This design was run with modified .lib files in place of the original ASAP7 PDK's. Gate delays, capacitances and power were changed (see the excerpt below), so these are not the results of the original ASAP7. The PDK's .lef, .gds and wire RC files are unchanged.

$ cat config.mk
export PLATFORM = asap7
export DESIGN_NAME = sdram_request_arbiter_flat
export DESIGN_NICKNAME = d
export VERILOG_FILES = /design/src/rtl/sdram_request_arbiter_if.sv /design/src/rtl/sdram_request_arbiter.sv /design/src/flat_wrapper.sv
export SDC_FILE = /design/constraint.sdc
export NUM_CORES = 1
export LEC_CHECK = 0
export CORE_UTILIZATION = 35
export CORNER = TC
export CTS_CLUSTER_DIAMETER = 25
export DETAILED_ROUTE_END_ITERATION = 12
export DONT_BUFFER_PORTS = 1
export GPL_TIMING_DRIVEN = 1
export PLACE_DENSITY = 0.6
export SYNTH_ARGS = -nofsm -noshare
export SYNTH_HDL_FRONTEND = slang
export SYNTH_SLANG_ARGS = --single-unit
export TC_NLDM_LIB_FILES = /design/modified/asap7sc7p5t_AO_RVT_TT_nldm_211120.lib /design/modified/asap7sc7p5t_INVBUF_RVT_TT_nldm_220122.lib /design/modified/asap7sc7p5t_OA_RVT_TT_nldm_211120.lib /design/modified/asap7sc7p5t_SIMPLE_RVT_TT_nldm_211120.lib /design/modified/asap7sc7p5t_SEQ_RVT_TT_nldm_220123.lib
$ cat constraint.sdc
# times in ps, capacitances in fF
create_clock -name clk -period 280 [get_ports clk]
set_input_delay 28 -clock clk [delete_from_list [all_inputs] [get_ports clk]]
set_output_delay 28 -clock clk [all_outputs]
set_load 2 [all_outputs]
$ cat src/rtl/sdram_request_arbiter_if.sv
// Bundle between the two requesters, the arbiter and the SDRAM controller command port.
interface sdram_request_arbiter_if #(
    parameter int ADDR_W = 25,
    parameter int DATA_W = 16
);
    logic              req0;
    logic [1:0]        cmd0;
    logic [ADDR_W-1:0] addr0;
    logic [DATA_W-1:0] wdata0;
    logic              gnt0;
    logic              done0;
    logic              req1;
    logic [1:0]        cmd1;
    logic [ADDR_W-1:0] addr1;
    logic [DATA_W-1:0] wdata1;
    logic              gnt1;
    logic              done1;
    logic [DATA_W-1:0] rdata;
    logic              err;
    logic              busy;
    logic [1:0]        mem_cmd;
    logic [ADDR_W-1:0] mem_addr;
    logic [DATA_W-1:0] mem_wdata;
    logic              mem_ready;
    logic              mem_valid;
    logic [DATA_W-1:0] mem_rdata;

    modport slave (
        input  req0, cmd0, addr0, wdata0, req1, cmd1, addr1, wdata1, mem_valid, mem_rdata,
        output gnt0, done0, gnt1, done1, rdata, err, busy,
        output mem_cmd, mem_addr, mem_wdata, mem_ready
    );

    modport master (
        output req0, cmd0, addr0, wdata0, req1, cmd1, addr1, wdata1, mem_valid, mem_rdata,
        input  gnt0, done0, gnt1, done1, rdata, err, busy,
        input  mem_cmd, mem_addr, mem_wdata, mem_ready
    );
endinterface

$ cat src/rtl/sdram_request_arbiter.sv
// Round-robin arbiter sharing one SDRAM controller command port between two requesters.
//  state | meaning
//  IDLE  | no transaction; sample requests and latch the winner's command
//  ISSUE | one-cycle mem_ready strobe, watchdog cleared
//  WAIT  | holding command, waiting for mem_valid or watchdog expiry
//  DONE  | one-cycle doneN pulse with err qualifier
module sdram_request_arbiter #(
    parameter int ADDR_W  = 25,
    parameter int DATA_W  = 16,
    parameter int TIMEOUT = 1024
) (
    input  logic                     clk,
    input  logic                     rst,
    sdram_request_arbiter_if.slave   bus
);
    typedef enum logic [1:0] {IDLE, ISSUE, WAIT, DONE} state_t;

    localparam logic [1:0] CMD_WRITE = 2'b10;
    localparam logic [1:0] CMD_READ  = 2'b01;
    localparam int WD_W = (TIMEOUT > 2) ? $clog2(TIMEOUT) : 1;
    // Last WAIT cycle is the one whose increment would land on TIMEOUT-1.
    localparam logic [WD_W-1:0] WD_LAST = WD_W'(TIMEOUT - 2);

    state_t            state_q, state_d;
    logic              owner_q;
    logic              last_q;
    logic              err_q;
    logic [WD_W-1:0]   wd_q;
    logic [1:0]        mem_cmd_q;
    logic [ADDR_W-1:0] mem_addr_q;
    logic [DATA_W-1:0] mem_wdata_q;
    logic [DATA_W-1:0] rdata_q;

    logic       any_req;
    logic       sel;
    logic [1:0] sel_cmd;
    logic       sel_legal;
    logic       timeout;

    assign any_req   = bus.req0 | bus.req1;
    assign sel       = (bus.req0 && bus.req1) ? ~last_q : bus.req1;
    assign sel_cmd   = sel ? bus.cmd1 : bus.cmd0;
    assign sel_legal = (sel_cmd == CMD_WRITE) || (sel_cmd == CMD_READ);
    assign timeout   = (wd_q == WD_LAST);

    always_ff @(posedge clk) begin
        if (rst) state_q <= IDLE;
        else     state_q <= state_d;
    end

    always_comb begin
        state_d = state_q;
        case (state_q)
            IDLE:    if (any_req) state_d = sel_legal ? ISSUE : DONE;
            ISSUE:   state_d = WAIT;
            WAIT:    if (bus.mem_valid || timeout) state_d = DONE;
            DONE:    state_d = IDLE;
            default: state_d = IDLE;
        endcase
    end

    always_ff @(posedge clk) begin
        if (rst) begin
            owner_q     <= 1'b0;
            last_q      <= 1'b1;
            err_q       <= 1'b0;
            wd_q        <= '0;
            mem_cmd_q   <= 2'b00;
            mem_addr_q  <= '0;
            mem_wdata_q <= '0;
            rdata_q     <= '0;
        end else begin
            case (state_q)
                IDLE: if (any_req) begin
                    owner_q     <= sel;
                    mem_cmd_q   <= sel_cmd;
                    mem_addr_q  <= sel ? bus.addr1 : bus.addr0;
                    mem_wdata_q <= sel ? bus.wdata1 : bus.wdata0;
                    err_q       <= ~sel_legal;
                end
                ISSUE: wd_q <= '0;
                WAIT: begin
                    wd_q <= wd_q + WD_W'(1);
                    // Completion takes priority over a coincident watchdog expiry.
                    if (bus.mem_valid) begin
                        err_q <= 1'b0;
                        if (mem_cmd_q == CMD_READ) rdata_q <= bus.mem_rdata;
                    end else if (timeout) begin
                        err_q <= 1'b1;
                    end
                end
                DONE: begin
                    last_q    <= owner_q;
                    mem_cmd_q <= 2'b00;
                end
                default: ;
            endcase
        end
    end

    assign bus.gnt0      = (state_q != IDLE) && !owner_q;
    assign bus.gnt1      = (state_q != IDLE) &&  owner_q;
    assign bus.done0     = (state_q == DONE) && !owner_q;
    assign bus.done1     = (state_q == DONE) &&  owner_q;
    assign bus.err       = (state_q == DONE) &&  err_q;
    assign bus.busy      = (state_q != IDLE);
    assign bus.mem_ready = (state_q == ISSUE);
    assign bus.mem_cmd   = mem_cmd_q;
    assign bus.mem_addr  = mem_addr_q;
    assign bus.mem_wdata = mem_wdata_q;
    assign bus.rdata     = rdata_q;
endmodule

$ cat src/flat_wrapper.sv
// flat-port wrapper written by rule: the top's interface ports become plain ports
module sdram_request_arbiter_flat 
#(
    parameter int ADDR_W  = 25,
    parameter int DATA_W  = 16,
    parameter int TIMEOUT = 1024
)
  (clk, rst, bus_req0, bus_cmd0, bus_addr0, bus_wdata0, bus_req1, bus_cmd1, bus_addr1, bus_wdata1, bus_mem_valid, bus_mem_rdata, bus_gnt0, bus_done0, bus_gnt1, bus_done1, bus_rdata, bus_err, bus_busy, bus_mem_cmd, bus_mem_addr, bus_mem_wdata, bus_mem_ready);
  sdram_request_arbiter_if #(.ADDR_W(ADDR_W), .DATA_W(DATA_W)) bus_i ();
  input  logic clk;
  input  logic rst;
  input wire logic [$bits(bus_i.req0)-1:0] bus_req0;
  input wire logic [$bits(bus_i.cmd0)-1:0] bus_cmd0;
  input wire logic [$bits(bus_i.addr0)-1:0] bus_addr0;
  input wire logic [$bits(bus_i.wdata0)-1:0] bus_wdata0;
  input wire logic [$bits(bus_i.req1)-1:0] bus_req1;
  input wire logic [$bits(bus_i.cmd1)-1:0] bus_cmd1;
  input wire logic [$bits(bus_i.addr1)-1:0] bus_addr1;
  input wire logic [$bits(bus_i.wdata1)-1:0] bus_wdata1;
  input wire logic [$bits(bus_i.mem_valid)-1:0] bus_mem_valid;
  input wire logic [$bits(bus_i.mem_rdata)-1:0] bus_mem_rdata;
  output wire logic [$bits(bus_i.gnt0)-1:0] bus_gnt0;
  output wire logic [$bits(bus_i.done0)-1:0] bus_done0;
  output wire logic [$bits(bus_i.gnt1)-1:0] bus_gnt1;
  output wire logic [$bits(bus_i.done1)-1:0] bus_done1;
  output wire logic [$bits(bus_i.rdata)-1:0] bus_rdata;
  output wire logic [$bits(bus_i.err)-1:0] bus_err;
  output wire logic [$bits(bus_i.busy)-1:0] bus_busy;
  output wire logic [$bits(bus_i.mem_cmd)-1:0] bus_mem_cmd;
  output wire logic [$bits(bus_i.mem_addr)-1:0] bus_mem_addr;
  output wire logic [$bits(bus_i.mem_wdata)-1:0] bus_mem_wdata;
  output wire logic [$bits(bus_i.mem_ready)-1:0] bus_mem_ready;
  assign bus_i.req0 = bus_req0;
  assign bus_i.cmd0 = bus_cmd0;
  assign bus_i.addr0 = bus_addr0;
  assign bus_i.wdata0 = bus_wdata0;
  assign bus_i.req1 = bus_req1;
  assign bus_i.cmd1 = bus_cmd1;
  assign bus_i.addr1 = bus_addr1;
  assign bus_i.wdata1 = bus_wdata1;
  assign bus_i.mem_valid = bus_mem_valid;
  assign bus_i.mem_rdata = bus_mem_rdata;
  assign bus_gnt0 = bus_i.gnt0;
  assign bus_done0 = bus_i.done0;
  assign bus_gnt1 = bus_i.gnt1;
  assign bus_done1 = bus_i.done1;
  assign bus_rdata = bus_i.rdata;
  assign bus_err = bus_i.err;
  assign bus_busy = bus_i.busy;
  assign bus_mem_cmd = bus_i.mem_cmd;
  assign bus_mem_addr = bus_i.mem_addr;
  assign bus_mem_wdata = bus_i.mem_wdata;
  assign bus_mem_ready = bus_i.mem_ready;
  sdram_request_arbiter #(.ADDR_W(ADDR_W), .DATA_W(DATA_W), .TIMEOUT(TIMEOUT)) u_core (.clk(clk), .rst(rst), .bus(bus_i));
endmodule
$ cat asap7_excerpts/config.mk
# Excerpt of asap7/config.mk
# The design's config.mk overrides what is set with ?=.
export DONT_USE_CELLS          = *x1p*_ASAP7* *xp*_ASAP7*
export DONT_USE_CELLS          += SDF* ICG*
export PLACE_DENSITY ?= 0.60
export MIN_ROUTING_LAYER       ?= M2
export MIN_CLK_ROUTING_LAYER   ?= M4
export MAX_ROUTING_LAYER       ?= M7
$ cat asap7_excerpts/tech.lef
# Excerpt of asap7/lef/asap7_tech_1x_201209.lef
LAYER M1
  TYPE ROUTING ;
  DIRECTION VERTICAL ;
  PITCH 0.036 ;
  WIDTH 0.018 ;
END M1
LAYER M2
  TYPE ROUTING ;
  DIRECTION HORIZONTAL ;
  WIDTH 0.018 ;
  PITCH 0.045 0.036 ;
END M2
LAYER M3
  TYPE ROUTING ;
  DIRECTION VERTICAL ;
  PITCH 0.036 ;
  WIDTH 0.018 ;
END M3
LAYER M4
  TYPE ROUTING ;
  DIRECTION HORIZONTAL ;
  PITCH 0.048 ;
  WIDTH 0.024 ;
END M4
LAYER M5
  TYPE ROUTING ;
  DIRECTION VERTICAL ;
  PITCH 0.048 ;
  WIDTH 0.024 ;
END M5
LAYER M6
  TYPE ROUTING ;
  DIRECTION HORIZONTAL ;
  PITCH 0.064 ;
  WIDTH 0.032 ;
END M6
LAYER M7
  TYPE ROUTING ;
  DIRECTION VERTICAL ;
  PITCH 0.064 ;
  WIDTH 0.032 ;
  TYPE ROUTING ;
  DIRECTION VERTICAL ;
END M7
# Excerpt of asap7/lef/asap7sc7p5t_28_R_1x_220121a.lef
SITE asap7sc7p5t
  CLASS CORE ;
  SIZE 0.054 BY 0.270 ;
END asap7sc7p5t
$ cat asap7_excerpts/setRC.tcl
# Excerpt of asap7/setRC.tcl
# kohm/um and fF/um, for estimates until the routed wires are extracted.
set_layer_rc -layer M2 -resistance 4.62311E-02 -capacitance 1.84542E-01
set_layer_rc -layer M3 -resistance 3.63251E-02 -capacitance 1.53955E-01
set_layer_rc -layer M4 -resistance 2.03083E-02 -capacitance 1.89434E-01
set_layer_rc -layer M5 -resistance 1.93005E-02 -capacitance 1.71593E-01
set_layer_rc -layer M6 -resistance 1.18619E-02 -capacitance 1.76146E-01
set_layer_rc -layer M7 -resistance 1.25311E-02 -capacitance 1.47030E-01
set_wire_rc -signal -resistance 3.23151E-02 -capacitance 1.73323E-01
set_wire_rc -clock -resistance 5.13971E-02 -capacitance 1.44549E-01
$ cat asap7_excerpts/modified/cells.lib
/* modified .lib (not the original values) */
/* An excerpt, not the whole library; the values are the modified ones that the flow read. It holds,
   for a selection of cell families, the type with the most instances after synthesis (run 1). Some
   cells of the worst setup path after layout (run 1) are included. Delay tables are given for some
   arcs of that path, cut to the rows and columns near its slews and loads. Of an arc's conditions,
   only those that set its delay on the path are kept. Further tables are examples, with their first
   few index points only. All files have the units and conditions of the first. Everything else is
   left out. */
/* /design/modified/asap7sc7p5t_AO_RVT_TT_nldm_211120.lib (modified) */
library (asap7sc7p5t_AO_RVT_TT_nldm_211120) {
  delay_model : table_lookup;
  capacitive_load_unit (1,ff);
  leakage_power_unit : "1pW";
  time_unit : "1ps";
  voltage_unit : "1V";
  nom_voltage : 0.7;
  lu_table_template (delay_template_7x7_x1) {
    variable_1 : input_net_transition;
    variable_2 : total_output_net_capacitance;
  }
  cell (AO21x1_ASAP7_75t_R) {
    area : 0.08748;
    pin (Y) {
      direction : output;
      function : "(A1 * A2) + (B)";
      timing () {
        related_pin : "B";
        timing_sense : positive_unate;
        timing_type : combinational;
        when : "(!A1 * A2)";
        cell_fall (delay_template_7x7_x1) {
          index_1 ("40, 80");
          index_2 ("0.72, 1.44");
          values ( \
            "28.6523, 31.7543", \
            "34.7975, 38.0434" \
          );
        }
      }
    }
    pin (A1) {
      direction : input;
      capacitance : 0.45038;
    }
    pin (A2) {
      direction : input;
      capacitance : 0.461716;
    }
    pin (B) {
      direction : input;
      capacitance : 0.462297;
    }
  }
  cell (AOI21x1_ASAP7_75t_R) {
    area : 0.11664;
    leakage_power () {
      value : 86.3321;
    }
    pin (Y) {
      direction : output;
      function : "(!A1 * !B) + (!A2 * !B)";
      timing () {
        related_pin : "A2";
        timing_sense : negative_unate;
        timing_type : combinational;
        cell_rise (delay_template_7x7_x1) {
          index_1 ("5, 10");
          index_2 ("0.36, 0.72");
          values ( \
            "8.72811, 10.1509", \
            "10.1029, 11.5085" \
          );
        }
      }
    }
    pin (A1) {
      direction : input;
      capacitance : 0.901141;
    }
    pin (A2) {
      direction : input;
      capacitance : 0.780264;
    }
    pin (B) {
      direction : input;
      capacitance : 0.91884;
    }
  }
}
/* /design/modified/asap7sc7p5t_INVBUF_RVT_TT_nldm_220122.lib (modified) */
library (asap7sc7p5t_INVBUF_RVT_TT_nldm_211120) {
  lu_table_template (delay_template_7x7_x1) {
    variable_1 : input_net_transition;
    variable_2 : total_output_net_capacitance;
  }
  cell (BUFx3_ASAP7_75t_R) {
    area : 0.08748;
    leakage_power () {
      value : 171.894;
    }
    pin (Y) {
      direction : output;
      function : "A";
      timing () {
        related_pin : "A";
        timing_sense : positive_unate;
        timing_type : combinational;
        cell_rise (delay_template_7x7_x1) {
          index_1 ("10, 20, 40");
          index_2 ("1.44, 2.88, 5.76");
          values ( \
            "15.7394, 17.9429, 21.8241", \
            "18.7674, 20.949, 24.8041", \
            "23.5769, 25.8235, 29.7431" \
          );
        }
      }
    }
    pin (A) {
      direction : input;
      capacitance : 0.661069;
    }
  }
  cell (INVx1_ASAP7_75t_R) {
    area : 0.04374;
    leakage_power () {
      value : 54.7399;
    }
    pin (Y) {
      direction : output;
      function : "!A";
    }
    pin (A) {
      direction : input;
      capacitance : 0.619928;
    }
  }
  cell (INVx4_ASAP7_75t_R) {
    area : 0.08748;
    pin (Y) {
      direction : output;
      function : "!A";
      timing () {
        related_pin : "A";
        timing_sense : negative_unate;
        timing_type : combinational;
        cell_fall (delay_template_7x7_x1) {
          index_1 ("10, 20");
          index_2 ("2.88, 5.76");
          values ( \
            "6.58039, 8.83527", \
            "8.6218, 11.6244" \
          );
        }
      }
    }
    pin (A) {
      direction : input;
      capacitance : 2.33645;
    }
  }
}
/* /design/modified/asap7sc7p5t_OA_RVT_TT_nldm_211120.lib (modified) */
library (asap7sc7p5t_OA_RVT_TT_nldm_211120) {
  lu_table_template (delay_template_7x7_x1) {
    variable_1 : input_net_transition;
    variable_2 : total_output_net_capacitance;
  }
  power_lut_template (power_template_7x7_x1) {
    variable_1 : input_transition_time;
    variable_2 : total_output_net_capacitance;
  }
  cell (OA211x2_ASAP7_75t_R) {
    area : 0.11664;
    leakage_power () {
      value : 129.926;
    }
    pin (Y) {
      direction : output;
      function : "(A1 * B * C) + (A2 * B * C)";
      timing () {
        related_pin : "A1";
        timing_sense : positive_unate;
        timing_type : combinational;
        cell_rise (delay_template_7x7_x1) {
          index_1 ("5, 10");
          index_2 ("1.44, 2.88, 5.76");
          values ( \
            "16.1505, 18.7208, 23.0121", \
            "17.0155, 19.589, 23.8753" \
          );
        }
      }
      internal_power () {
        related_pin : "C";
        when : "(!A1 * A2 * B)";
        rise_power (power_template_7x7_x1) {
          index_1 ("5, 10, 20");
          index_2 ("1.44, 2.88, 5.76");
          values ( \
            "0.249958, 0.258168, 0.268658", \
            "0.24734, 0.255735, 0.266946", \
            "0.245475, 0.253227, 0.263763" \
          );
        }
      }
    }
    pin (A1) {
      direction : input;
      capacitance : 0.419759;
    }
    pin (A2) {
      direction : input;
      capacitance : 0.444541;
    }
    pin (B) {
      direction : input;
      capacitance : 0.338678;
    }
    pin (C) {
      direction : input;
      capacitance : 0.34783;
    }
  }
}
/* /design/modified/asap7sc7p5t_SIMPLE_RVT_TT_nldm_211120.lib (modified) */
library (asap7sc7p5t_SIMPLE_RVT_TT_nldm_211120) {
  lu_table_template (delay_template_7x7_x1) {
    variable_1 : input_net_transition;
    variable_2 : total_output_net_capacitance;
  }
  power_lut_template (power_template_7x7_x1) {
    variable_1 : input_transition_time;
    variable_2 : total_output_net_capacitance;
  }
  cell (AND2x2_ASAP7_75t_R) {
    area : 0.08748;
    leakage_power () {
      value : 94.3652;
    }
    pin (Y) {
      direction : output;
      function : "(A * B)";
      internal_power () {
        related_pin : "B";
        rise_power (power_template_7x7_x1) {
          index_1 ("5, 10");
          index_2 ("1.44, 2.88, 5.76");
          values ( \
            "0.225875, 0.236101, 0.246572", \
            "0.221512, 0.231626, 0.242337" \
          );
        }
      }
    }
    pin (A) {
      direction : input;
      capacitance : 0.507492;
    }
    pin (B) {
      direction : input;
      capacitance : 0.552638;
    }
  }
  cell (AND2x4_ASAP7_75t_R) {
    area : 0.1458;
    pin (Y) {
      direction : output;
      function : "(A * B)";
      timing () {
        related_pin : "A";
        timing_sense : positive_unate;
        timing_type : combinational;
        cell_rise (delay_template_7x7_x1) {
          index_1 ("10, 20");
          index_2 ("2.88, 5.76");
          values ( \
            "12.3662, 14.5623", \
            "13.7492, 15.9366" \
          );
        }
      }
    }
    pin (A) {
      direction : input;
      capacitance : 1.07396;
    }
    pin (B) {
      direction : input;
      capacitance : 1.03574;
    }
  }
  cell (NAND2x1_ASAP7_75t_R) {
    area : 0.08748;
    leakage_power () {
      value : 58.3907;
    }
    pin (Y) {
      direction : output;
      function : "(!A) + (!B)";
      timing () {
        related_pin : "A";
        timing_sense : negative_unate;
        timing_type : combinational;
        cell_rise (delay_template_7x7_x1) {
          index_1 ("5, 10");
          index_2 ("0.72, 1.44, 2.88");
          values ( \
            "6.95266, 8.93867, 12.8123", \
            "8.10197, 10.1532, 14.0139" \
          );
        }
      }
    }
    pin (A) {
      direction : input;
      capacitance : 0.722834;
    }
    pin (B) {
      direction : input;
      capacitance : 0.722942;
    }
  }
  cell (NOR2x1_ASAP7_75t_R) {
    area : 0.08748;
    leakage_power () {
      value : 91.9103;
    }
    pin (Y) {
      direction : output;
      function : "(!A * !B)";
      timing () {
        related_pin : "A";
        timing_sense : negative_unate;
        timing_type : combinational;
        cell_rise (delay_template_7x7_x1) {
          index_1 ("5, 10, 20");
          index_2 ("0.72, 1.44");
          values ( \
            "9.49606, 12.3667", \
            "11.0345, 13.9278", \
            "13.4771, 16.6966" \
          );
        }
      }
    }
    pin (A) {
      direction : input;
      capacitance : 0.761034;
    }
    pin (B) {
      direction : input;
      capacitance : 0.773057;
    }
  }
  cell (OR2x2_ASAP7_75t_R) {
    area : 0.08748;
    pin (Y) {
      direction : output;
      function : "(A) + (B)";
      timing () {
        related_pin : "A";
        timing_sense : positive_unate;
        timing_type : combinational;
        cell_fall (delay_template_7x7_x1) {
          index_1 ("5, 10");
          index_2 ("23.04, 46.08");
          values ( \
            "43.6304, 70.2997", \
            "44.6479, 71.3152" \
          );
        }
      }
    }
    pin (A) {
      direction : input;
      capacitance : 0.354702;
    }
    pin (B) {
      direction : input;
      capacitance : 0.364535;
    }
  }
  cell (OR3x1_ASAP7_75t_R) {
    area : 0.08748;
    leakage_power () {
      value : 79.0292;
    }
    pin (Y) {
      direction : output;
      function : "(A) + (B) + (C)";
    }
    pin (A) {
      direction : input;
      capacitance : 0.414056;
    }
    pin (B) {
      direction : input;
      capacitance : 0.387143;
    }
    pin (C) {
      direction : input;
      capacitance : 0.387344;
    }
  }
  cell (XOR2x2_ASAP7_75t_R) {
    area : 0.16038;
    leakage_power () {
      value : 263.225;
    }
    pin (Y) {
      direction : output;
      function : "(A * !B) + (!A * B)";
      timing () {
        related_pin : "A";
        timing_sense : positive_unate;
        timing_type : combinational;
        when : "!B";
        cell_rise (delay_template_7x7_x1) {
          index_1 ("5, 10");
          index_2 ("1.44, 2.88, 5.76");
          values ( \
            "16.3501, 19.123, 23.8753", \
            "17.2063, 19.9773, 24.7296" \
          );
        }
      }
    }
    pin (A) {
      direction : input;
      capacitance : 0.73667;
    }
    pin (B) {
      direction : input;
      capacitance : 0.777625;
    }
  }
}
/* /design/modified/asap7sc7p5t_SEQ_RVT_TT_nldm_220123.lib (modified) */
library (asap7sc7p5t_SEQ_RVT_TT_nldm_220123) {
  lu_table_template (delay_template_7x7) {
    variable_1 : input_net_transition;
    variable_2 : total_output_net_capacitance;
  }
  power_lut_template (passive_power_template_7x1) {
    variable_1 : input_transition_time;
  }
  cell (DFFHQNx1_ASAP7_75t_R) {
    area : 0.2916;
    leakage_power () {
      value : 206.763;
    }
    pin (QN) {
      direction : output;
      function : "IQN";
      timing () {
        related_pin : "CLK";
        timing_sense : non_unate;
        timing_type : rising_edge;
        cell_rise (delay_template_7x7) {
          index_1 ("10, 20");
          index_2 ("1.44, 2.88");
          values ( \
            "50.2803, 57.7421", \
            "53.3444, 60.8054" \
          );
        }
      }
    }
    pin (CLK) {
      direction : input;
      capacitance : 0.332315;
      internal_power () {
        when : "(!D * !QN)";
        fall_power (passive_power_template_7x1) {
          index_1 ("5, 10");
          values ( \
            "0.814849, 0.809975" \
          );
        }
      }
    }
    pin (D) {
      direction : input;
      capacitance : 0.391175;
    }
    ff (IQN,IQNN) {
      clocked_on : "CLK";
      next_state : "!D";
    }
  }
}
Results with the modified .lib:
# Yosys cells after proc, flatten, opt, wreduce, memory -nomap -nowiden
# Index checks and enable logic that the tools add are counted.
# W data, S select, Z words.
# totals
register_bits	74
in_bits	107
wordCells	57
# classes
addsub	1
eq_ne	10
mux	15
n_bitwise	3
reduce_logical	19
# ops
cell	count
$mux W25	1
$pmux W10 S2	1
$mux W16	1
$add A10 B1 Y10 const B	1
$eq A10 B10 Y1 const B	1
$mux W2	5
$pmux W2 S4	1
$reduce_bool A2 Y1	4
$eq A2 B1 Y1 const B	3
$eq A2 B2 Y1 const B	3
$logic_and A1 B1 Y1	6
$reduce_and A2 Y1	3
$reduce_and A3 Y1	2
$mux W1	4
$ne A2 B1 Y1 const B	2
$pmux W2 S2	1
$ne A3 B2 Y1 const B	1
$logic_not A2 Y1	1
$logic_or A1 B1 Y1	2
$not A1 Y1	2
$pmux W1 S2	1
$logic_not A1 Y1	1
$or A1 B1 Y1	1

# Logic depth before layout (Yosys ltp)
# Gate-level depths: netlist (run 1).
# depth
depth_word	8
depth_mapped	8
depth_no_buf	5

# Worst setup path after synthesis (run 1)
# OpenSTA, ideal clock, no wires.
# synth_path
path_type	reg2reg
startpoint	register u_core.state_q[0]
endpoint	register u_core.rdata_q[10], in the netlist u_core.bus.rdata[10]
arrival_time_ps	202.0
t_required_ps	268.7
path_slack_ps	66.7
stages_incl_launch_ff	8
path_buffers	3
period_less_slack_ps	213.3
path_cell_list	DFFHQNx1 > INVx2 > OR5x1 > BUFx2 > BUFx3 > NAND2x1 > OA211x2 > BUFx3
# synth_between
elab_chain_len	2
# synth_rtl
element	line_no	source
from (decl)	sdram_request_arbiter.sv:24	state_t state_q, state_d;
from (signal assigned)	sdram_request_arbiter.sv:48	else state_q <= state_d;
$eq A2 B2 Y1	sdram_request_arbiter.sv:73	case (state_q)
$reduce_and A3 Y1 (no source line)	-	
to (signal assigned)	sdram_request_arbiter.sv:87	if (mem_cmd_q == CMD_READ) rdata_q <= bus.mem_rdata;
to (decl)	sdram_request_arbiter.sv:32	logic [DATA_W-1:0] rdata_q;
# No other way between the ends.
# A chain may end at the register's enable or synchronous reset.

# Worst setup path after layout (run 1)
# layout_path
startpoint	register u_core.state_q[0]
endpoint	register u_core.mem_cmd_q[1], in the netlist u_core.bus.mem_cmd[1]
# layout_between
elab_chain_len	3
elab_cells_between_ends	6
# layout_rtl
element	line_no	source
$logic_not A2 Y1 or $eq A2 B2 Y1 (tied branches)	sdram_request_arbiter.sv:73	
$ne A2 B1 Y1 (no source line) or $reduce_bool A2 Y1 (tied branches)	-	
$reduce_and A2 Y1 (no source line)	-	
to (signal assigned)	sdram_request_arbiter.sv:76	mem_cmd_q <= sel_cmd;
to (decl)	sdram_request_arbiter.sv:29	logic [1:0] mem_cmd_q;
# Parallel ways exist; a longest one is shown, timed or not.

# Use of the excerpt's cells after synthesis (run 1)
# synth_cell_usage
cell	count	total_area_um2
AND2x2	86	7.523
DFFHQNx1	74	21.578
INVx1	68	2.974
OA211x2	62	7.232
OR3x1	53	4.636
BUFx3	45	3.937
NAND2x1	28	2.449
NOR2x1	14	1.225
AOI21x1	8	0.933
AO21x1	5	0.437
OR2x2	3	0.262
XOR2x2	2	0.321
AND2x4	1	0.146
INVx4	1	0.087
other types (14)	68	6.561
total	518	60.303

# Slew, load and delay along the final worst setup path (run 1)
# With extracted wires. A load is pins plus wire; the timer also models wire resistance, so a delay can differ from the table's value at that load.
# layout_path_start
path_type	reg2reg
launch_clk_at_ps	55.0
# layout_path_arcs
cell	pins	edges	input_wire_delay_ps	input_transition_ps	load_cap_fF	cell_delay_ps
DFFHQNx1	CLK->QN	rise->rise	0.0	17.2	1.91	54.9
BUFx3	A->Y	rise->rise	0.1	27.3	5.48	26.1
AND2x4	A->Y	rise->rise	0.3	19.2	4.65	14.8
INVx4	A->Y	rise->fall	0.4	10.3	4.56	7.7
OR2x2	A->Y	fall->fall	0.1	9.7	27.11	45.9
AO21x1	B->Y	fall->fall	4.9	77.2	0.58	33.7
BUFx2	A->Y	fall->fall	0.0	10.2	0.83	17.4
AOI21x1	A2->Y	fall->rise	0.1	6.9	0.45	9.6
# layout_capture
arrival_time_ps	271.1
t_required_ps	323.2
path_slack_ps	52.1

Results with the modified .lib:
==> key figures, run 1 <==
Run status
  • Status: complete, no violations

Clock tree
  • Clock latency on the worst-skew pair: 56 ps
  • H-tree levels: 3
  • Clock root buffer: BUFx4
  • Maximum clock path buffer count: 2
  • CTS Sinks: 74
  • Clk slew on worst S/H paths: 18 ps
  • CTS Hold Buffers Added: 42
  • CTS Buf Count: 9
  • CTS tree: built
  • Post-cts sizing count: 0
  • Post-CTS Repair Setup Buffers: 0

STA
  • Slew Viols, Final: 0
  • RSZ-0062 raised after global routing: no
  • Fmax: 4388 MHz
  • Final worst path period share: 81.39%
  • Setup violations, final: 0
  • Final worst path period need: 227.9 ps
  • Worst Skew: 3.309 ps
  • Setup TNS: 0 ps
  • Max_slew headroom: 60.91%
  • Number of hold violations in the final report: 0
  • Slew @ Worst Pin: 125.1 ps

Critical path
  • CP Launch Type: flop
  • CP delay by family, top: simple AND/OR/NAND/NOR gates
  • WP data arrival: 271 ps
  • WP buf/inv: 3
  • FF-to-FF path depth: 7
  • CP Class: flop to flop
  • WP data required: 323 ps
  • CP max-delay cell: DFFHQNx1
  • FF-to-FF End: u_core.bus.mem_cmd[1]
  • Critical Path Fanout Max: 45
  • Worst reg-to-reg setup slack: 52 ps
  • RR Startpoint: u_core.state_q[0]
  • Crit-path cells: BUFx3, AND2x4, INVx4, OR2x2, AO21x1, BUFx2, AOI21x1
  • Worst setup EP type: flop
  • CP peak stage delay: 55 ps

Synthesis
  • Synth Register Bits: 74
  • Most frequent cell after synthesis: AND2x2
  • Sequential area share after synthesis: 35.78%
  • Adder-cell area share of the yosys netlist: 0%
  • Post-synth cell types: 28
  • Syn Std Cell Area: 60.30 um^2
  • Yosys warns: 1
  • Synthesized instance count: 518
  • Syn Area/Cell: 0.1164 um^2
  • Top cell type's share of synthesized area: 35.78%
  • Synth cell count leaders: AND2x2, DFFHQNx1, INVx1
  • Synth Flop Type: DFFHQNx1
  • XOR/XNOR Fraction of Synth Area: 0.7979%
  • Synth area leader: DFFHQNx1
  • Mapped Nets: 625
  • Simple-Gate Fraction of Synth Area: 29.18%
  • Largest family of logic cells by synthesized area: simple AND/OR/NAND/NOR gates
  • Main area contributors after synthesis: DFFHQNx1, AND2x2, OA211x2
  • Compound-Gate Fraction of Synth Area: 16.05%
  • FFs w/ async S/R, synth: 0%

Drt
  • M3 Wirelength: 528 um
  • Routed wire length: 1262 um
  • DRT M2 WL: 468 um
  • Vias: 3997
  • Via density: 6.416
  • Uppermost routed layer: M5
  • Initial DRC count: 50
  • Post-DRT Antenna Nets: 0
  • Initial DRT Pass Iterations: 4
  • M4 WL: 160 um
  • DRC: 0
  • Wire per inst: 2.026 um

Pwr
  • Power per cell area: 15960 nW/um^2
  • Internal Dissipation: 0.8205 mW
  • Clk pwr share: 25.2%
  • Worst vdd ir: 2.900 mV
  • PnR Total Power: 1.010 mW
  • P_leak: 46.14 nW
  • Part of the power in registers: 51.7%
  • Switch Pwr: 0.1899 mW
  • Switching Fraction: 18.79%
  • Logic gate share of total power: 23.1%

Worst hold path
  • Hold path depth: 4
  • Hold Path Origin: bus_cmd1[1]
  • Worst Hold End: u_core.bus.mem_cmd[1]
  • HP Class: input port to flop

Final layout
  • Post-route insts no fill: 623
  • Fillers: 807
  • Fraction of layout cells with a size suffix above 1: 49.34%
  • NumNets Final: 629
  • Area delta synth->final: 5.005%
  • Diodes inserted: 0

Die
  • Die height: 15.13 um
  • Die Area: 228.8 um^2
  • Chip width: 15.13 um
  • Site row count: 48
  • I/O Pins: 173
  • Initial Util: 35.61%
  • Core area: 169.4 um^2

Placement
  • HPWL after DPL: 890.9 um
  • Routability-driven placement congestion ratio: 0.5479
  • Placed Instances: 530
  • IO buf count: 0

Global routing
  • Global-route wire length before repair: 1920 um
  • Remaining global-route overflow: 0
  • Vias in the first global route: 3879
  • Total Routing Usage GR: 6.665%
  • Pin count of the biggest net entering global routing: 46

Job
  • Maxcap violations: 0
[state kept, by name, summed over array words and instances, names as in the netlist]
| register | cells |
|---|---|
| u_core.state_q | 2 |
| u_core.bus.mem_wdata | 16 |
| u_core.owner_q | 1 |
| u_core.wd_q | 10 |
| u_core.bus.mem_addr | 25 |
| u_core.bus.rdata | 16 |
| u_core.last_q | 1 |
| u_core.bus.mem_cmd | 2 |
| u_core.err_q | 1 |
[worst register-to-register path: stages (launching register included)]
cell and delay (ps):
DFFHQNx1 55, BUFx3 26, AND2x4 15, INVx4 8, OR2x2 46, AO21x1 39, BUFx2 17, AOI21x1 10
[routing by layer]
metal,global-route usage (%),vias up
M7,0,-
M1,-,1629
M2,13.74,2000
M4,3.863,93
M6,0,0
M3,11.57,275
M5,3.895,0
[power by group through the flow]
stage          Clock, mW  Combinational (mW)  Sequential [mW]
3_3_place_gp           0               0.201            0.539
5_1_grt            0.269               0.245            0.523
2_1_floorplan          0               0.256            0.538
4_1_cts            0.260               0.216            0.523
3_5_place_dp           0               0.203            0.539
6_report           0.255               0.233            0.523
[logic make-up (layout without fill, tap and decap cells)]
kind of cell | after synthesis | count (layout)
simple gates | 197 | 197
flops | 74 | 74
xor+xnor | 3 | 3
buf+inv | 160 | 169
compound gates | 84 | 84
[layout by cell type (no fill, tap or decap)]
master    count
NAND2x1      28
AOI21x1       8
DFFHQNx1     74
AND3x1        2
OAI21x1       3
INVx1        68
OR3x1        53
OR2x2         3
BUFx2        80
NOR3x1        2
BUFx5         2
OA21x2        4
OR4x1         4
NOR2x1       14
BUFx4         9
BUFx6f        4
INVx2         1
AOI211x1      1
OR5x1         3
BUFx3         2
XNOR2x2       1
BUFx10        1
AO21x1        5
BUFx4f        1
XOR2x2        2
AND2x4        1
AND4x1        1
INVx4         1
OAI22x1       1
OA211x2      62
AND2x2       86
[worst max-delay path by stage]
stage / from / end / slack (ps) / depth (start not counted)
6_report: u_core.state_q[0] / u_core.bus.mem_cmd[1] / 52 / 7
5_1_grt: u_core.state_q[0] / u_core.bus.mem_cmd[1] / 42 / 7
4_1_cts: u_core.state_q[0] / u_core.bus.mem_cmd[1] / 53 / 7
3_5_place_dp: u_core.state_q[0] / u_core.bus.mem_cmd[1] / 67 / 6
3_3_place_gp: u_core.state_q[0] / u_core.bus.mem_cmd[1] / 69 / 6
2_1_floorplan: u_core.state_q[0] / u_core.bus.rdata[10] / 67 / 7
[metrics by stage]
step                setup WS [ps]  hold slack [ps]  utilization, %  cell area (um^2)
global route                41.57         -0.01268           37.39             63.32
detailed placement          66.67            23.89           33.08             56.02
finish                      52.09            3.201           37.39             63.32
floorplan                   66.67            33.65               -             60.30
CTS                         52.98          0.07921           35.88             60.77
global placement            69.27            23.82           33.08             56.02
[layout make-up]
cell class	count	area, um^2	area share [%]
clock buffer	16	1.691	2.671
sequential	74	21.58	34.08
tap	96	2.799	4.421
multi-input combinational	284	27.76	43.84
inverter	70	3.120	4.927
timing repair buffer	83	6.371	10.06
(Power assumes the default switching activity.)
==> run 2, diff against run 1 <==
--- a/config.mk
+++ b/config.mk
@@ -11,7 +11,7 @@
 export DETAILED_ROUTE_END_ITERATION = 12
 export DONT_BUFFER_PORTS = 1
 export GPL_TIMING_DRIVEN = 1
-export PLACE_DENSITY = 0.6
+export PLACE_DENSITY = 0.62
 export SYNTH_ARGS = -nofsm -noshare
 export SYNTH_HDL_FRONTEND = slang
 export SYNTH_SLANG_ARGS = --single-unit
==> constraint.sdc (replaced) <==
# times in ps, capacitances in fF
create_clock -name clk -period 190 [get_ports clk]
set_input_delay 19 -clock clk [delete_from_list [all_inputs] [get_ports clk]]
set_output_delay 19 -clock clk [all_outputs]
set_load 2 [all_outputs]
Results with the modified .lib:
==> run 2 against run 1 <==
  * The flow now finishes with violations (setup timing)
  * Total power rose by 55%
  * Hold slack got worse by 0.58 ps
  * Cell count rose by 14%
  * Routed wire length rose by 13%
  * Combinational power rose by 82%
  * Sequential share of layout area fell by 3.6 points
  * Sequential power rose by 47%
  * Critical endpoint is now bus_gnt0
  * Largest cell class unchanged
==> key figures, run 2 (synthesized netlist as in run 1, its figures left out) <==
Critical path
  • Worst setup EP type: primary output (was flop)
  • CP max-delay cell: DFFHQNx2 (was DFFHQNx1)
  • CP delay by family, top: flip-flops (was simple AND/OR/NAND/NOR gates)
  • CP peak stage delay: 63 ps (was 55 ps)
  • Crit-path cells: BUFx6f, AND2x4, INVx5, AND2x4 (was BUFx3, AND2x4, INVx4, OR2x2, AO21x1, BUFx2, AOI21x1)
  • WP buf/inv: 2 (was 3)
  • Top cell by count, worst path: AND2x4
  • Critical Path Fanout Max: 4 (was 45)
  • WP data required: 171 ps (was 323 ps)
  • CP Class: flop to primary output (was flop to flop)
  • CP Launch Type: flop (unchanged)
  • WP data arrival: 175 ps (was 271 ps)

Die
  • Chip width: 15.13 um (unchanged)
  • Core area: 169.4 um^2 (unchanged)
  • Site row count: 48 (unchanged)
  • I/O Pins: 173 (unchanged)
  • Die Area: 228.8 um^2 (unchanged)
  • Die height: 15.13 um (unchanged)
  • Initial Util: 35.61% (unchanged)

Pwr
  • Switching Fraction: 19.30% (was 18.79%)
  • Worst vdd ir: 4.804 mV (was 2.900 mV)
  • Internal Dissipation: 1.262 mW (was 0.8205 mW)
  • Power per cell area: 22080 nW/um^2 (was 15960 nW/um^2)
  • Clk pwr share: 23.7% (was 25.2%)
  • P_leak: 52.33 nW (was 46.14 nW)
  • Logic gate share of total power: 27.1% (was 23.1%)
  • PnR Total Power: 1.564 mW (was 1.010 mW)
  • Part of the power in registers: 49.2% (was 51.7%)
  • Switch Pwr: 0.3019 mW (was 0.1899 mW)

STA
  • Max_slew headroom: 75.02% (was 60.91%)
  • Number of hold violations in the final report: 0 (unchanged)
  • Setup violations, final: 48 (was 0)
  • Final worst path period share: 102.3%
  • Hold Slack: 2.616 ps (was 3.201 ps)
  • RSZ-0062 raised after global routing: yes (was no)
  • Setup ws final: -4.306 ps (was 52.09 ps)
  • Slew Viols, Final: 0 (unchanged)
  • Worst Skew: 3.511 ps (was 3.309 ps)
  • Final worst path period need: 194.3 ps
  • Slew @ Worst Pin: 79.95 ps (was 125.1 ps)
  • Fmax: 5147 MHz

Global routing
  • GR M4 Demand/Resource: 3.690% (was 3.863%)
  • Grt M3 use: 14.43% (was 11.57%)
  • Pin count of the biggest net entering global routing: 43 (was 46)
  • Vias in the first global route: 4379 (was 3879)
  • Most Crowded Layer GR: M2 (unchanged)
  • GR Layer Usage M2: 14.87% (was 13.74%)
  • Global-route wire length before repair: 2151 um (was 1920 um)
  • Total Routing Usage GR: 7.458% (was 6.665%)
  • Remaining global-route overflow: 0 (unchanged)

Run status
  • Status: complete, but fails checks (was complete, no violations)
  • Failing checks: setup timing

Clock tree
  • CTS Buf Count: 9 (unchanged)
  • Maximum clock path buffer count: 2 (unchanged)
  • H-tree levels: 3 (unchanged)
  • CTS tree: built (unchanged)
  • Clock root buffer: BUFx4 (unchanged)
  • Clk slew on worst S/H paths: 19 ps (was 18 ps)
  • Clock latency on the worst-skew pair: 57 ps (was 56 ps)
  • CTS Sinks: 74 (unchanged)

Placement
  • Placed Instances: 543 (was 530)
  • Area post-placement: 57.24 um^2 (was 56.02 um^2)
  • Routability-driven placement congestion ratio: 0.5446 (was 0.5479)
  • IO buf count: 0 (unchanged)
  • HPWL after DPL: 973.2 um (was 890.9 um)

Drt
  • Initial DRT Pass Iterations: 4 (unchanged)
  • Via density: 6.471 (was 6.416)
  • Post-DRT Antenna Nets: 0 (unchanged)
  • Routed wire length: 1422 um (was 1262 um)
  • Wire per inst: 1.997 um (was 2.026 um)
  • M3 Wirelength: 661 um (was 528 um)
  • DRT M2 WL: 490 um (was 468 um)
  • Initial DRC count: 108 (was 50)
  • Vias: 4607 (was 3997)
  • M4 WL: 159 um (was 160 um)
  • DRC: 0 (unchanged)

Final layout
  • Most common library cell in the layout ignoring fill and taps: BUFx2 (was AND2x2)
  • Final Cell Area: 70.83 um^2 (was 63.32 um^2)
  • Post-route insts no fill: 712 (was 623)
  • Diodes inserted: 0 (unchanged)
  • Area delta synth->final: 17.46% (was 5.005%)
  • Most frequent cells in the layout: BUFx2, AND2x2, DFFHQNx1 (was AND2x2, BUFx2, DFFHQNx1)
  • Fraction of layout cells with a size suffix above 1: 57.47% (was 49.34%)
  • NumNets Final: 718 (was 629)
  • Core Util, Final: 41.82% (was 37.39%)
  • Largest register FFs: 25 (unchanged)

Job
  • Maxcap violations: 0 (unchanged)

Worst hold path
  • HP Class: input port to flop (unchanged)
[run 2: cell count changes in the layout (fill, tap and decap cells not counted), moves of 2 or more]
cell    change
AND2x2      -2
AND2x4      +2
BUFx2      +69
BUFx3      +15
BUFx6f      +3
NOR2x1      -3
NOR2x2      +3
[run 2: worst register-to-register path: cells and delay by family, from the launching register on]
family | cells | stage delay [ps]
AO/OA/AOI/OAI | 1 | 16
flip-flops | 1 | 60
buffers and inverters | 3 | 55
AND/OR/NAND/NOR | 2 | 53
[run 2: worst paths after layout]
check / slack, ps / from / end / cells after the start
worst min register to register: 56 / u_core.wd_q[6] / u_core.wd_q[6] / 2
worst max register to register: -4 / u_core.state_q[0] / u_core.bus.rdata[12] / 6
worst min-delay path: 3 / rst / u_core.wd_q[8] / 3
worst max-delay path: -4 / u_core.state_q[0] / bus_gnt0 / 4
[run 2: final cells by class]
class                   count  area [um^2]
multi-input cells         284        28.15
well taps                  96        2.799
inverters                  70        3.149
repair buffers            172        13.49
fillers                   735        98.53
clock buffers              16        1.648
flip-flops and latches     74        21.59
[run 2: per-stage QoR]
step	TNS (ps)	worst slack [ps]
floorplan	-435.6	-10.19
finish	-100.5	-4.306
global route	-355.0	-12.05
CTS	-24.89	-5.708
global placement	0	8.520
detailed placement	0	5.087
[run 2: repair_timing]
item,in CTS,in global routing
setup buffers,5,1
hold buffers,114,33
pin swaps,1,2
setup endpoints to repair,4,65
endpoints found under the hold margin,70,33
gates resized for setup,12,2
[run 2: power groups by stage]
stage                     Sequential [mW]  Combinational [mW]  Clock [mW]
final                               0.769               0.424       0.371
after global routing                0.770               0.440       0.391
after CTS                           0.769               0.403       0.375
after detailed placement            0.794               0.318           0
after global placement              0.794               0.315           0
after floorplan                     0.793               0.385           0
[run 2: layer usage]
layer / share of wire (%) / up-vias
M7: 0 / -
M6: 0.28 / 0
M5: 7.5 / 3
M4: 11 / 102
M3: 46 / 331
M2: 34 / 2364
M1: - / 1807
==> run 3, diff against run 2 <==
--- a/config.mk
+++ b/config.mk
@@ -5,6 +5,8 @@
 export SDC_FILE = /design/constraint.sdc
 export NUM_CORES = 1
 export LEC_CHECK = 0
+export ABC_AREA = 1
+export ABC_CLOCK_PERIOD_IN_PS = 190
 export CORE_UTILIZATION = 35
 export CORNER = TC
 export CTS_CLUSTER_DIAMETER = 25
Results with the modified .lib:
==> run 3 against run 2 <==
  * The flow finishes with violations (hold timing, setup timing)
  * Setup slack worse by 7.9 ps
  * Non-clock buffer count up 135
  * Clock-buffer cell count down 3
  * Synthesized cell count down 1.9%
  * Clock power rose by 12%
  * Critical endpoint is now u_core.bus.mem_addr[20]
==> key figures, run 3 <==
Critical path
  • CP peak stage delay: 60 ps (was 63 ps)
  • Worst setup EP type: flop (was primary output)
  • Critical Path Fanout Max: 16 (was 4)
  • CP startpoint: u_core.state_q[1] (was u_core.state_q[0])
  • Top cell by count, worst path: BUFx6f (was AND2x4)
  • CP max-delay cell: DFFHQNx2 (unchanged)
  • FF-to-FF End: u_core.bus.mem_addr[20] (was u_core.bus.rdata[12])
  • CP Class: flop to flop (was flop to primary output)
  • RR Startpoint: u_core.state_q[1] (was u_core.state_q[0])
  • Crit-path cells: BUFx6f, NAND2x2, NOR2x2, BUFx6f, BUFx12f, OA21x2, OAI21x1, AOI21x1 (was BUFx6f, AND2x4, INVx5, AND2x4)
  • FF-to-FF path depth: 8 (was 6)
  • CP Launch Type: flop (unchanged)
  • Worst reg-to-reg setup slack: -12 ps (was -4 ps)
  • WP data arrival: 242 ps (was 175 ps)
  • WP data required: 229 ps (was 171 ps)

STA
  • Slew @ Worst Pin: 264.7 ps (was 79.95 ps)
  • Fmax: 4945 MHz (was 5147 MHz)
  • Final worst path period need: 202.2 ps (was 194.3 ps)
  • Setup violations, final: 49 (was 48)
  • Setup TNS: -396.7 ps (was -100.5 ps)
  • Worst Skew: 3.423 ps (was 3.511 ps)
  • Slew Viols, Final: 0 (unchanged)
  • Hold Slack: -14.14 ps (was 2.616 ps)
  • RSZ-0062 raised after global routing: yes (unchanged)
  • Max_slew headroom: 17.27% (was 75.02%)
  • Final worst path period share: 106.4% (was 102.3%)
  • Number of hold violations in the final report: 18 (was 0)
  • Setup ws final: -12.21 ps (was -4.306 ps)

Final layout
  • Core Util, Final: 51.99% (was 41.82%)
  • Area delta synth->final: 46.72% (was 17.46%)
  • Most frequent cells in the layout: BUFx2, INVx1, DFFHQNx1 (was BUFx2, AND2x2, DFFHQNx1)
  • Diodes inserted: 0 (unchanged)
  • NumNets Final: 885 (was 718)
  • Most common library cell in the layout ignoring fill and taps: BUFx2 (unchanged)
  • Fraction of layout cells with a size suffix above 1: 55.17% (was 57.47%)
  • Largest register FFs: 25 (unchanged)

Drt
  • Initial DRT Pass Iterations: 4 (unchanged)
  • DRC: 0 (unchanged)
  • Via density: 6.107 (was 6.471)
  • Wire per inst: 1.943 um (was 1.997 um)
  • Post-DRT Antenna Nets: 0 (unchanged)
  • Initial DRC count: 76 (was 108)
  • Routed wire length: 1708 um (was 1422 um)
  • Vias: 5368 (was 4607)

Synthesis
  • Mapped Nets: 615 (was 625)
  • Syn Std Cell Area: 59.76 um^2 (was 60.30 um^2)
  • Synth Register Bits: 74 (unchanged)
  • Main area contributors after synthesis: DFFHQNx1, NAND2x1, OAI21x1 (was DFFHQNx1, AND2x2, OA211x2)
  • Yosys warns: 1 (unchanged)
  • Top cell type's share of synthesized area: 36.11% (was 35.78%)
  • Syn Area/Cell: 0.1176 um^2 (was 0.1164 um^2)
  • Synthesized instance count: 508 (was 518)
  • Most frequent cell after synthesis: INVx1 (was AND2x2)
  • Synth cell count leaders: INVx1, DFFHQNx1, NAND2x1 (was AND2x2, DFFHQNx1, INVx1)
  • Post-synth cell types: 27 (was 28)
  • Synth area leader: DFFHQNx1 (unchanged)
  • Sequential area share after synthesis: 36.11% (was 35.78%)
  • FFs w/ async S/R, synth: 0% (unchanged)
  • Synth Flop Type: DFFHQNx1 (unchanged)

Job
  • Maxcap violations: 0 (unchanged)

Die
  • Initial Util: 35.43% (was 35.61%)
  • Die Area: 227.0 um^2 (was 228.8 um^2)
  • Die height: 15.07 um (was 15.13 um)
  • Chip width: 15.07 um (was 15.13 um)
  • Site row count: 48 (unchanged)
  • I/O Pins: 173 (unchanged)
  • Core area: 168.7 um^2 (was 169.4 um^2)

Run status
  • Status: complete, but fails checks (unchanged)
  • Failing checks: hold timing, setup timing (was setup timing)

Pwr
  • Switch Pwr: 0.4034 mW (was 0.3019 mW)
  • Part of the power in registers: 41.9% (was 49.2%)
  • Worst vdd ir: 6.528 mV (was 4.804 mV)
  • Power per cell area: 20460 nW/um^2 (was 22080 nW/um^2)
  • PnR Total Power: 1.794 mW (was 1.564 mW)
  • Switching Fraction: 22.48% (was 19.30%)
  • Logic gate share of total power: 35.0% (was 27.1%)
  • Clk pwr share: 23.1% (was 23.7%)
  • Internal Dissipation: 1.391 mW (was 1.262 mW)
  • P_leak: 65.18 nW (was 52.33 nW)

Global routing
  • Remaining global-route overflow: 0 (unchanged)
  • Vias in the first global route: 4585 (was 4379)
  • Pin count of the biggest net entering global routing: 47 (was 43)
  • Global-route wire length before repair: 2131 um (was 2151 um)
  • Total Routing Usage GR: 7.332% (was 7.458%)

Placement
  • IO buf count: 0 (unchanged)
  • Routability-driven placement congestion ratio: 0.5573 (was 0.5446)
  • Pre-CTS WS: 6.176 ps (was 5.087 ps)
  • HPWL after DPL: 952.9 um (was 973.2 um)

Clock tree
  • Clock root buffer: BUFx4 (unchanged)
  • Clk slew on worst S/H paths: 21 ps (was 19 ps)
  • CTS tree: built (unchanged)
  • CTS Buf Count: 9 (unchanged)
  • Clock latency on the worst-skew pair: 57 ps (about the same)
  • Maximum clock path buffer count: 2 (unchanged)
  • H-tree levels: 3 (unchanged)
  • CTS Sinks: 74 (unchanged)

Worst hold path
  • Worst Hold End: u_core.bus.mem_addr[17] (was u_core.wd_q[8])
  • Hold Path Origin: bus_addr1[17] (was rst)
  • Hold path depth: 4 (was 3)
  • HP Class: input port to flop (unchanged)
run 3: cell count changes after synthesis, moves of 6 or more:
cell,delta
INVx1,+33
OR3x1,-51
NAND2x1,+43
AND3x1,+9
OA211x2,-44
NOR2x1,-6
AND2x2,-77
BUFx2,-8
BUFx3,-26
OA21x2,+40
NAND3x1,+6
AOI21x1,+34
OAI21x1,+48
run 3: worst max-delay path, delay by kind of cell, from the launching register on:
family                 cells  cell delay [ps]
and+or+nand+nor            2               29
AOI/OAI and AO/OA          3               34
DFF                        1               60
buffers and inverters      3               57
run 3: metal layers:
metal,GRT usage [%],wire [um]
M3,14.67,886
M5,4.728,146
M4,3.236,165
M2,13.39,509
M6,0,0
M7,0,0
run 3: what timing repair did:
action | 4_1_cts | 5_1_grt
gates resized for setup | 18 | 49
endpoints found under the hold margin | 67 | 60
cloned | 0 | 6
setup buffers | 5 | 5
pin swaps | 2 | 17
hold buffers | 121 | 148
setup endpoints to repair | 6 | 55
run 3: power groups by stage:
stage	combinational, mW	sequential, mW	clock (mW)
after CTS	0.467	0.752	0.415
after global routing	0.649	0.753	0.434
after floorplan	0.330	0.777	0
final	0.628	0.752	0.414
after detailed placement	0.365	0.778	0
after global placement	0.362	0.778	0
run 3: worst max-delay path by stage:
stage               cells after the start  slack [ps]                      end
floorplan                               7         0.3     u_core.bus.rdata[10]
global placement                        7           7      u_core.bus.rdata[4]
detailed placement                      7           6      u_core.bus.rdata[2]
CTS                                     4         -12                 bus_gnt0
global route                            4         -18                 bus_gnt0
finish                                  8         -12  u_core.bus.mem_addr[20]
run 3: cell families (layout without fill, tap and decap cells):
| kind of cell | Yosys count | in the layout | share of synthesized area (%) |
|---|---|---|---|
| DFF | 74 | 74 | 36.11 |
| and+or+nand+nor | 113 | 113 | 17.74 |
| buffers and inverters | 152 | 427 | 14.39 |
| AOI/OAI and AO/OA | 169 | 169 | 31.76 |
run 3: layout make-up:
class	count	area (um^2)
Fill cell	700	80.98
Multi-Input combinational cell	282	31.46
Timing Repair Buffer	307	25.25
Sequential cell	74	21.59
Inverter	104	4.709
Tap cell	96	2.799
Clock buffer	13	1.648
Clock inverter	3	0.2187
run 3: metrics by stage:
stage	hold slack [ps]	area [um^2]	std cells
floorplan	22.17	59.88	508
global placement	20.89	61.24	579
detailed placement	22.70	61.24	579
CTS	-29.67	73.06	720
global route	-18.70	87.68	879
finish	-14.14	87.68	879
